`src/rtl/dac_write_spi_if.sv`:
```
// Interface for the DAC write SPI block: the sample request inputs and the
// SPI, latch and status outputs. The requester (the master) drives the
// request side; the block (the slave) drives everything else.
interface dac_write_spi_if;
    logic        start;
    logic [11:0] data_in;
    logic        gain_1x;
    logic        buf_en;
    logic        shutdown;
    logic        sck_out;
    logic        mosi;
    logic        cs_n;
    logic        ldac_n;
    logic        busy;
    logic        done;

    modport master (
        output start, data_in, gain_1x, buf_en, shutdown,
        input  sck_out, mosi, cs_n, ldac_n, busy, done
    );

    modport slave (
        input  start, data_in, gain_1x, buf_en, shutdown,
        output sck_out, mosi, cs_n, ldac_n, busy, done
    );
endinterface

```
`src/rtl/dac_write_spi.sv`:
```
// Single-channel DAC writer: sends one 16-bit command word (channel A,
// buffer, gain, shutdown, 12-bit code) MSB first in SPI mode 0, then pulses
// ldac_n to move the word to the DAC output. Every output is a flop.
module dac_write_spi #(
    parameter int HALF_DIV = 4
) (
    input  logic           clk,
    input  logic           reset,
    dac_write_spi_if.slave bus
);

    localparam logic [1:0] IDLE  = 2'd0;
    localparam logic [1:0] SETUP = 2'd1;
    localparam logic [1:0] SHIFT = 2'd2;
    localparam logic [1:0] LATCH = 2'd3;

    localparam logic [7:0] DIV_LAST = 8'(HALF_DIV - 1);
    localparam logic [4:0] BIT_LAST = 5'd15;

    logic [1:0]  state;
    logic [7:0]  div_cnt;
    logic [4:0]  bit_cnt;
    logic [15:0] frame;
    logic [15:0] load_word;
    logic        div_end;

    logic sck_q;
    logic mosi_q;
    logic cs_n_q;
    logic ldac_n_q;
    logic busy_q;
    logic done_q;

    // Command word assembled from the request inputs: channel A, buffer,
    // gain, active-high output enable, then the code.
    assign load_word = {1'b0, bus.buf_en, bus.gain_1x, ~bus.shutdown, bus.data_in};
    assign div_end   = (div_cnt == DIV_LAST);

    // Sequencer: frame timing, serial shift and latch strobe.
    // NOTE: all state here uses non-blocking assignments so every flop
    // samples pre-edge values and the block behaves as parallel registers.
    always_ff @(posedge clk) begin
        if (reset) begin
            state    <= IDLE;
            div_cnt  <= '0;
            bit_cnt  <= '0;
            // NOTE: the frame register is a plain flop bank, so it is cleared
            // with everything else; no stale word survives an aborted frame.
            frame    <= '0;
            sck_q    <= 1'b0;
            mosi_q   <= 1'b0;
            cs_n_q   <= 1'b1;
            ldac_n_q <= 1'b1;
            busy_q   <= 1'b0;
            done_q   <= 1'b0;
        end else begin
            done_q <= 1'b0;
            case (state)
                IDLE: begin
                    if (bus.start) begin
                        frame   <= load_word;
                        mosi_q  <= load_word[15];
                        cs_n_q  <= 1'b0;
                        busy_q  <= 1'b1;
                        div_cnt <= '0;
                        bit_cnt <= '0;
                        state   <= SETUP;
                    end
                end
                SETUP: begin
                    if (div_end) begin
                        // First rising edge; pre-shift so the top bit is the
                        // one to present at the coming falling edge.
                        sck_q   <= 1'b1;
                        frame   <= {frame[14:0], 1'b0};
                        div_cnt <= '0;
                        state   <= SHIFT;
                    end else begin
                        div_cnt <= div_cnt + 8'd1;
                    end
                end
                SHIFT: begin
                    if (!div_end) begin
                        div_cnt <= div_cnt + 8'd1;
                    end else begin
                        div_cnt <= '0;
                        if (sck_q) begin
                            // End of high phase: fall, and present the next
                            // bit unless this was the last one.
                            sck_q <= 1'b0;
                            if (bit_cnt != BIT_LAST) begin
                                mosi_q <= frame[15];
                            end
                        end else if (bit_cnt == BIT_LAST) begin
                            // Low phase of bit 16 was the CS hold time.
                            cs_n_q   <= 1'b1;
                            ldac_n_q <= 1'b0;
                            state    <= LATCH;
                        end else begin
                            sck_q   <= 1'b1;
                            frame   <= {frame[14:0], 1'b0};
                            bit_cnt <= bit_cnt + 5'd1;
                        end
                    end
                end
                LATCH: begin
                    if (div_end) begin
                        ldac_n_q <= 1'b1;
                        busy_q   <= 1'b0;
                        done_q   <= 1'b1;
                        mosi_q   <= 1'b0;
                        div_cnt  <= '0;
                        state    <= IDLE;
                    end else begin
                        div_cnt <= div_cnt + 8'd1;
                    end
                end
                default: state <= IDLE;
            endcase
        end
    end

    assign bus.sck_out = sck_q;
    assign bus.mosi    = mosi_q;
    assign bus.cs_n    = cs_n_q;
    assign bus.ldac_n  = ldac_n_q;
    assign bus.busy    = busy_q;
    assign bus.done    = done_q;

endmodule

```
`src/flat_wrapper.sv`:
```
// flat-port wrapper written by rule: the top's interface ports become plain ports
module dac_write_spi_flat 
#(
    parameter int HALF_DIV = 4
)
  (clk, reset, bus_start, bus_data_in, bus_gain_1x, bus_buf_en, bus_shutdown, bus_sck_out, bus_mosi, bus_cs_n, bus_ldac_n, bus_busy, bus_done);
  dac_write_spi_if bus_i ();
  input  logic clk;
  input  logic reset;
  input wire logic [$bits(bus_i.start)-1:0] bus_start;
  input wire logic [$bits(bus_i.data_in)-1:0] bus_data_in;
  input wire logic [$bits(bus_i.gain_1x)-1:0] bus_gain_1x;
  input wire logic [$bits(bus_i.buf_en)-1:0] bus_buf_en;
  input wire logic [$bits(bus_i.shutdown)-1:0] bus_shutdown;
  output wire logic [$bits(bus_i.sck_out)-1:0] bus_sck_out;
  output wire logic [$bits(bus_i.mosi)-1:0] bus_mosi;
  output wire logic [$bits(bus_i.cs_n)-1:0] bus_cs_n;
  output wire logic [$bits(bus_i.ldac_n)-1:0] bus_ldac_n;
  output wire logic [$bits(bus_i.busy)-1:0] bus_busy;
  output wire logic [$bits(bus_i.done)-1:0] bus_done;
  assign bus_i.start = bus_start;
  assign bus_i.data_in = bus_data_in;
  assign bus_i.gain_1x = bus_gain_1x;
  assign bus_i.buf_en = bus_buf_en;
  assign bus_i.shutdown = bus_shutdown;
  assign bus_sck_out = bus_i.sck_out;
  assign bus_mosi = bus_i.mosi;
  assign bus_cs_n = bus_i.cs_n;
  assign bus_ldac_n = bus_i.ldac_n;
  assign bus_busy = bus_i.busy;
  assign bus_done = bus_i.done;
  dac_write_spi #(.HALF_DIV(HALF_DIV)) u_core (.clk(clk), .reset(reset), .bus(bus_i));
endmodule
```
`config.mk`:
```
export PLATFORM = asap7
export DESIGN_NAME = dac_write_spi_flat
export DESIGN_NICKNAME = d
export VERILOG_FILES = /design/src/rtl/dac_write_spi_if.sv /design/src/rtl/dac_write_spi.sv /design/src/flat_wrapper.sv
export SDC_FILE = /design/constraint.sdc
export NUM_CORES = 1
export LEC_CHECK = 0
export BUFFER_PORTS_ARGS = -buffer_cell BUFx4_ASAP7_75t_R
export CORE_UTILIZATION = 45
export CORNER = BC
export DETAILED_ROUTE_END_ITERATION = 12
export PLACE_DENSITY_LB_ADDON = 0.08
export SYNTH_ARGS = -nofsm -noshare
export SYNTH_HDL_FRONTEND = slang
export SYNTH_SLANG_ARGS = --single-unit
export TNS_END_PERCENT = 30
```
`constraint.sdc`:
```
# times in ps, capacitances in fF
create_clock -name clk -period 294 [get_ports clk]
set_clock_uncertainty 15 [all_clocks]
set_input_delay 88.2 -clock clk [delete_from_list [all_inputs] [get_ports clk]]
set_output_delay 88.2 -clock clk [all_outputs]
set_load 0.5 [all_outputs]
```
# Yosys cells after proc, flatten, opt, wreduce, memory -nomap -nowiden
# Cells that the tools add are included.
[word_totals]
output_inout_bits = 6
word_cells = 89
reg_bits = 37
inputBits = 18
[classes]
n_bitwise = 2
eq_ne = 15
add_sub_neg = 2
reduce_logical = 17
n_mux = 43
[op_table]
columns = ["cell", "n"]
rows = [
  ["two-way mux 16 bit", 5],
  ["one-hot mux 16 bit (3 select lines)", 1],
  ["two-way mux 5 bit", 4],
  ["AND reduction 6 bit", 3],
  ["two-way mux 1 bit", 17],
  ["two-way mux 8 bit", 2],
  ["one-hot mux 8 bit (2 select lines)", 1],
  ["AND reduction 5 bit", 3],
  ["two-way mux 2 bit", 6],
  ["inequality test 2 x 1 -> 1 bit (second input constant)", 6],
  ["one-hot mux 5 bit (2 select lines)", 1],
  ["adder 8 x 1 -> 8 bit (second input constant)", 1],
  ["== test 8 x 2 -> 1 bit (second input constant)", 1],
  ["one-hot mux 1 bit (2 select lines)", 4],
  ["one-hot mux 2 bit (4 select lines)", 1],
  ["nonzero test 2 bit", 4],
  ["inequality test 2 bit (second input constant)", 3],
  ["AND reduction 3 bit", 2],
  ["nonzero test 3 bit", 2],
  ["adder 5 x 1 -> 5 bit (second input constant)", 1],
  ["== test 5 x 4 -> 1 bit (second input constant)", 1],
  ["inequality test 5 x 4 -> 1 bit (second input constant)", 1],
  ["== test 2 bit (second input constant)", 2],
  ["one-hot mux 1 bit (3 select lines)", 1],
  ["other kinds (5)", 6],
]

# Logic depth before layout (Yosys ltp)
# Gate-level depths: netlist (run 1).
[logic_depth]
word_depth = 5
ltp_mapped = 7
mapped_depth_nobuf = 5

# Worst setup path after synthesis (run 1)
# Ideal clock, no wire load.
[synth_path]
path_kind = "input port to flip-flop"
startpoint = "in bus_start"
endpoint = "reg u_core.bit_cnt[3]"
path_buffers = 1
t_arrival_ps = 215.4
required_ps = 265.1
setup_slack_ps = 49.7
cell_stages = 6
setup_ps = 13.9
cell_sequence = "AND3x1 AO31x2 NAND3x2 BUFx3 OR4x1 AOI21x1"
[synth_between]
elab_chain_cells = 2
[synth_lines]
columns = ["element", "line", "source"]
rows = [
  ["start: declaration", "flat_wrapper.sv:10", "input wire logic [$bits(bus_i.start)-1:0] bus_start;"],
  ["inequality test 2 bit (no source line)", "n/a", ""],
  ["AND reduction 5 bit (no source line)", "n/a", ""],
  ["end signal: assignment", "dac_write_spi.sv:102", "bit_cnt <= bit_cnt + 5'd1;"],
  ["end: declaration", "dac_write_spi.sv:22", "logic [4:0] bit_cnt;"],
]
# No other way between the ends.
# A chain may end at the register's enable or synchronous reset.

# Worst setup path after layout (run 1)
[layout_path]
startpoint = "reg u_core.bit_cnt[0]"
endpoint = "reg u_core.frame[3]"
[layout_between]
elab_chain_cells = 3
[layout_lines]
columns = ["element", "line", "source"]
rows = [
  ["== test 5 x 4 -> 1 bit", "dac_write_spi.sv:94", "end else if (bit_cnt == BIT_LAST) begin"],
  ["inequality test 2 bit (no source line)", "n/a", ""],
  ["AND reduction 6 bit (no source line)", "n/a", ""],
  ["end signal: assignment", "dac_write_spi.sv:61", "frame <= load_word;"],
  ["end signal: assignment", "dac_write_spi.sv:75", "frame <= {frame[14:0], 1'b0};"],
  ["end signal: assignment", "dac_write_spi.sv:101", "frame <= {frame[14:0], 1'b0};"],
  ["end: declaration", "dac_write_spi.sv:23", "logic [15:0] frame;"],
]
# No other way between the ends.

==> results of run 1 <==
==> flip-flops by register name, indices dropped and copies added (netlist names) <==
name                cells
u_core.frame           16
u_core.state            2
u_core.bus.done         1
u_core.bus.cs_n         1
u_core.div_cnt          8
u_core.bus.busy         1
u_core.bus.ldac_n       1
u_core.bus.mosi         1
u_core.bus.sck_out      1
u_core.bit_cnt          5
==> how the worst max path moves through the flow <==
stage | slack, ps | end | start
2_1_floorplan | 50 | u_core.bit_cnt[3] | bus_start
3_3_place_gp | 26 | u_core.frame[15] | bus_start
3_5_place_dp | 24 | u_core.frame[15] | bus_start
4_1_cts | 39 | u_core.frame[12] | u_core.bit_cnt[0]
5_1_grt | 28 | u_core.frame[3] | u_core.bit_cnt[0]
6_report | 39 | u_core.frame[3] | u_core.bit_cnt[0]
==> final cells by class <==
type / instances / share of cell area, %
clock buffer: 8 / 3.59
inverter: 24 / 2.97
multi-input combinational: 164 / 49.6
sequential: 37 / 30.5
tap: 60 / 4.95
timing repair buffer: 30 / 8.37
==> power groups by stage <==
stage / clock (W) / sequential [W] / combinational, W
4_1_cts: 0.000185 / 0.000209 / 0.0000900
6_report: 0.000183 / 0.000209 / 0.0000896
3_5_place_dp: 0 / 0.000216 / 0.0000898
3_3_place_gp: 0 / 0.000217 / 0.0000896
5_1_grt: 0.000190 / 0.000210 / 0.0000937
2_1_floorplan: 0 / 0.000216 / 0.0000739
==> Yosys cell counts <==
library cell  number
AO21x1            18
AOI211x1          15
DFFHQNx1          37
OA211x2            5
INVx1             24
NAND3x2            2
AND4x1             5
OAI21x1            6
BUFx2              8
OR3x1             13
OR4x1              5
NAND2x2            1
AND5x1             4
NOR3x1             1
AO31x2             1
AND2x2             7
OR3x2              1
NOR2x1            23
BUFx3              3
OR2x2              4
OR5x1              1
OA21x2             9
AO21x2             2
AOI21x1            9
AND3x1            20
BUFx6f             1
NAND2x1            9
XOR2x2             1
AO32x1             2
==> tightest hold or removal path, delay by kind of cell (launching register included) <==
family           cells  cell delay, ps
AO/OA/AOI/OAI        1               6
flip-flops           1              40
AND/OR/NAND/NOR      1              17
==> stage by stage <==
step / hold slack (ps) / power (W) / cell area, um^2 / worst slack (ps)
finish: 34.0 / 0.000481 / 35.3 / 38.9
global route: 35.4 / 0.000494 / 35.3 / 28.1
global placement: 32.7 / 0.000306 / 34.1 / 26.1
detailed placement: 33.0 / 0.000306 / 34.1 / 24.3
floorplan: 31.8 / 0.000290 / 30.4 / 49.7
CTS: 34.1 / 0.000484 / 35.3 / 39.1
==> per-layer routing <==
layer / share of wire [%] / routed length (um) / global-route usage, % / vias up
M1: - / - / - / 886
M2: 45 / 233 / 16.3 / 1151
M3: 46 / 239 / 11.9 / 67
M4: 6.7 / 35 / 2.68 / 19
M5: 2.5 / 13 / 1.63 / 0
M6: 0 / 0 / 0 / 0
M7: 0 / 0 / 0 / -
==> kinds of logic (layout without fill, tap and decap cells) <==
| logic type | Yosys count | count (layout) | share of synthesized area [%] |
|---|---|---|---|
| AO/OA/AOI/OAI | 67 | 67 | 26.8 |
| XOR/XNOR | 1 | 1 | 0.528 |
| buffers and inverters | 36 | 62 | 6.72 |
| flip-flops | 37 | 37 | 35.5 |
| AND/OR/NAND/NOR | 96 | 96 | 30.5 |
==> impl_metrics.toml, run 1 <==
[synthesis]
netlist_area_um2 = 30.4
synth.net_count = 255
ys.warnings.count = 1
synthDistinctLibCells = 29
synthCells = 237
avgSynthCellArea_um2 = 0.128
yosysSeqAreaShare_pct = 35.5
ys_ff_latch = 37
synthTopCellsByArea = "DFFHQNx1, AOI211x1, NOR2x1"
post-synth-top-area-cell = "DFFHQNx1"
yosys.area.top_type_share_pct = 35.5

[worst_setup_path]
cp.depth = 5
crit_fanout = 17
ff2ff_path_depth = 5
reg2reg_from = "u_core.bit_cnt[0]"
worstSetupEndpointType = "register"
start_kind = "register"
r2r-end = "u_core.frame[3]"
crit_arrival_ps = 267
critPathSlowestCell = "DFFHQNx1"
r2r_slack_ps = 39
path_buf_inv = 0
worst-setup-path-type = "reg -> reg"
path_cells = "OR3x1, OR5x1, NAND3x2, NAND2x2, AOI211x1"
crit_family = "simple AND/OR/NAND/NOR gates"
crit_required_ps = 306
cpPeakStageDelay_ps = 54

[global_route]
track_usage_pct = 6.64
grt_max_degree = 31
grt_pass1_vias = 2012
overflow = 0
grt_pass1_wl_um = 886

[drt]
drt_iter0_markers = 41
firstDrtPassIters = 2
wirelength_um = 522
viasPerCell = 6.57
ant_nets = 0
drt-wirelength-per-cell_um = 1.62
via_count = 2123
drc = 0

[sta]
fin_crit_ps = 255
relSlewSlack_pct = 66.1
setup_violations = 0
setup_tns_ps = 0
slew_viol_final = 0
fmax_mhz = 3920
timing.final.crit_share_pct = 86.8
finalHoldViolCount = 0
worst_pin_slew_ps = 108
rsz0062_at_grt = "no"

[power]
p_sw_share_pct = 25.1
clkPwrFrac_pct = 38.0
pwr-share-comb_pct = 18.6
p_per_area_mw_per_mm2 = 13600
p_sw_w = 0.000121
ir_worst_vdd_mv = 3.02
power_frac_seq_pct = 43.4
power.leakage_nw = 21.4
internal_power_w = 0.000360

[placement]
dpl.hpwl_um = 359
io_buffers = 23
gp_congestion = 0.521
dp.cells = 315

[clocking]
hold_buffers = 0
clock_path_buffers = 2
clock_latency_ps = 39
clk_pin_slew_ps = 28
ctsResizeCount = 0
cts_setup_buffers = 0
cts_sinks = 37
root_buffer = "BUFx2"
numCtsBuffers = 5
ctsHtreeMaxLevel = 2
cts_tree = "done"

[worst_hold_path]
min_from = "u_core.frame[0]"
hold_class = "reg -> reg"
min_to = "u_core.frame[0]"
hold_path_depth = 2

[floorplanning]
die_area_um2 = 104
fp.dieH_um = 10.2
die_x_um = 10.2
num_rows = 30
start_util_pct = 46.0
core-area_um2 = 66.0
boundaryPins = 24

[finish]
layout.nets = 280
num_antenna_cells = 0
final_common_cell = "DFFHQNx1"
drive_gt1_share_pct = 27.0
synthToLayoutAreaGrowth_pct = 16.4
final_cells = 323
final_cell_mix = "DFFHQNx1, INVx1, NOR2x1, BUFx4, AND3x1"
multiInputGateArea_um2 = 17.5
fill_cells = 386
seq_area_um2 = 10.8
final_util_pct = 53.5

[run]
cap_violations = 0

[run_status]
status = "finished clean"
(Power assumes the default switching activity.)
==> run 2, diff against run 1 <==
--- a/config.mk
+++ b/config.mk
@@ -5,11 +5,12 @@
 export SDC_FILE = /design/constraint.sdc
 export NUM_CORES = 1
 export LEC_CHECK = 0
-export BUFFER_PORTS_ARGS = -buffer_cell BUFx4_ASAP7_75t_R
+export BUFFER_PORTS_ARGS = -buffer_cell BUFx2_ASAP7_75t_R
 export CORE_UTILIZATION = 45
 export CORNER = BC
 export DETAILED_ROUTE_END_ITERATION = 12
-export PLACE_DENSITY_LB_ADDON = 0.08
+export MAX_ROUTING_LAYER = M5
+export PLACE_DENSITY = 0.65
 export SYNTH_ARGS = -nofsm -noshare
 export SYNTH_HDL_FRONTEND = slang
 export SYNTH_SLANG_ARGS = --single-unit
==> impl_metrics.toml, run 2 (same netlist as run 1, synthesis figures left out) <==
[finish]
final_cell_mix = "DFFHQNx1, BUFx2, INVx1"
final_common_cell = "DFFHQNx1"
stdcell_area_um2 = 34.2
biggestRegsByFlops = "u_core.frame: 16 flops, u_core.div_cnt: 8 flops, u_core.bit_cnt: 5 flops"
layout.nets = 279
regMostFlops = "u_core.frame"
multiInputGateArea_um2 = 17.5
num_antenna_cells = 0
final_cells = 321
seq_area_um2 = 10.8
synthToLayoutAreaGrowth_pct = 12.8
largest_reg_flops = 16
drive_gt1_share_pct = 26.4
fill_cells = 363

[clocking]
ctsResizeCount = 0
cts_sinks = 37
clock_path_buffers = 2
numCtsBuffers = 5
clock_latency_ps = 38
cts_tree = "done"
root_buffer = "BUFx2"
cts_setup_buffers = 0
hold_buffers = 0
clk_pin_slew_ps = 26
ctsHtreeMaxLevel = 2

[floorplanning]
boundaryPins = 24
num_rows = 30
fp.dieH_um = 10.2
die_x_um = 10.2
die_area_um2 = 104
start_util_pct = 46.0
core-area_um2 = 66.0

[power]
internal_power_w = 0.000319
p_sw_w = 0.000116
p_per_area_mw_per_mm2 = 12700
power_frac_seq_pct = 48.0
clkPwrFrac_pct = 32.3
pwr-share-comb_pct = 19.7
power.leakage_nw = 20.0
ir_worst_vdd_mv = 3.83
power_w = 0.000435
p_sw_share_pct = 26.8

[worst_hold_path]
min_to = "u_core.frame[0]"
hold_path_depth = 2
min_from = "u_core.frame[0]"
hold_class = "reg -> reg"

[sta]
setup_tns_ps = 0
timing.final.crit_share_pct = 85.9
fmax_mhz = 3960
finalHoldViolCount = 0
rsz0062_at_grt = "no"
hold_ws_ps = 34.0
setup_violations = 0
slew_viol_final = 0
fin_crit_ps = 252
worst_pin_slew_ps = 101
relSlewSlack_pct = 68.4

[drt]
drt-wirelength-per-cell_um = 1.58
firstDrtPassIters = 3
drc = 0
wirelength_um = 508
viasPerCell = 6.35
drt_iter0_markers = 59
ant_nets = 0
via_count = 2038

[global_route]
grt_pass1_wl_um = 853
overflow = 0
track_usage_pct = 8.35
grt_pass1_vias = 1972
grt_max_degree = 31

[run]
cap_violations = 0

[worst_setup_path]
crit_fanout = 16
r2r-end = "u_core.frame[0]"
crit_arrival_ps = 264
cp-startpoint = "u_core.bit_cnt[0]"
reg2reg_from = "u_core.bit_cnt[0]"
r2r_slack_ps = 42
worstSetupEndpointType = "register"
crit_required_ps = 306
ff2ff_path_depth = 5
worst-setup-path-type = "reg -> reg"
start_kind = "register"

[placement]
gp_congestion = 0.587
io_buffers = 23
dp.cells = 314
dpl_cell_area_um2 = 33.3
dpl.hpwl_um = 363

[run_status]
status = "finished clean"
run 2: cell types whose count changed in the layout (fill, tap and decap cells not counted), sizes merged:
cell / delta
BUF: -2
run 2: power groups by stage:
stage | logic [W] | clock network (W) | registers (W)
6_report | 0.0000857 | 0.000140 | 0.000209
5_1_grt | 0.0000899 | 0.000149 | 0.000210
2_1_floorplan | 0.0000739 | 0 | 0.000216
3_3_place_gp | 0.0000856 | 0 | 0.000217
3_5_place_dp | 0.0000859 | 0 | 0.000216
4_1_cts | 0.0000860 | 0.000143 | 0.000209
run 2: worst max-delay path: stages (launching register included):
cell and delay [ps]:
DFFHQNx1 54, OR3x1 33, OR5x1 47, NAND3x2 34, NAND2x2 34, OAI21x1 17
run 2: area by class of cell:
type,count,area share [%]
inverters,24,3.07
repair buffers,29,6.43
multi-input cells,164,51.2
flip-flops and latches,37,31.5
clock buffers,7,2.68
well taps,60,5.11
run 2: stage by stage:
step                      setup slack, ps  utilization [%]
after floorplan                      49.7                -
after global placement               29.2             50.4
after detailed placement             29.0             50.4
after CTS                            42.9             51.8
after global routing                 35.7             51.8
final                                41.5             51.8
run 2: worst max path at each step:
stage                         to  slack [ps]  cells past startpoint
2_1_floorplan  u_core.bit_cnt[3]          50                      6
3_5_place_dp    u_core.frame[12]          29                      6
6_report         u_core.frame[0]          42                      5
5_1_grt          u_core.frame[0]          36                      5
3_3_place_gp    u_core.frame[15]          29                      6
4_1_cts          u_core.frame[0]          43                      5
run 2: per-layer routing:
layer / global-route usage, % / routed length [um] / part of all wire [%] / up-vias
M6: - / 0 / 0 / 0
M5: 1.71 / 10 / 2.0 / 0
M3: 12.6 / 239 / 47 / 73
M7: - / 0 / 0 / -
M2: 15.0 / 232 / 46 / 1071
M1: - / - / - / 883
M4: 1.92 / 26 / 5.1 / 11
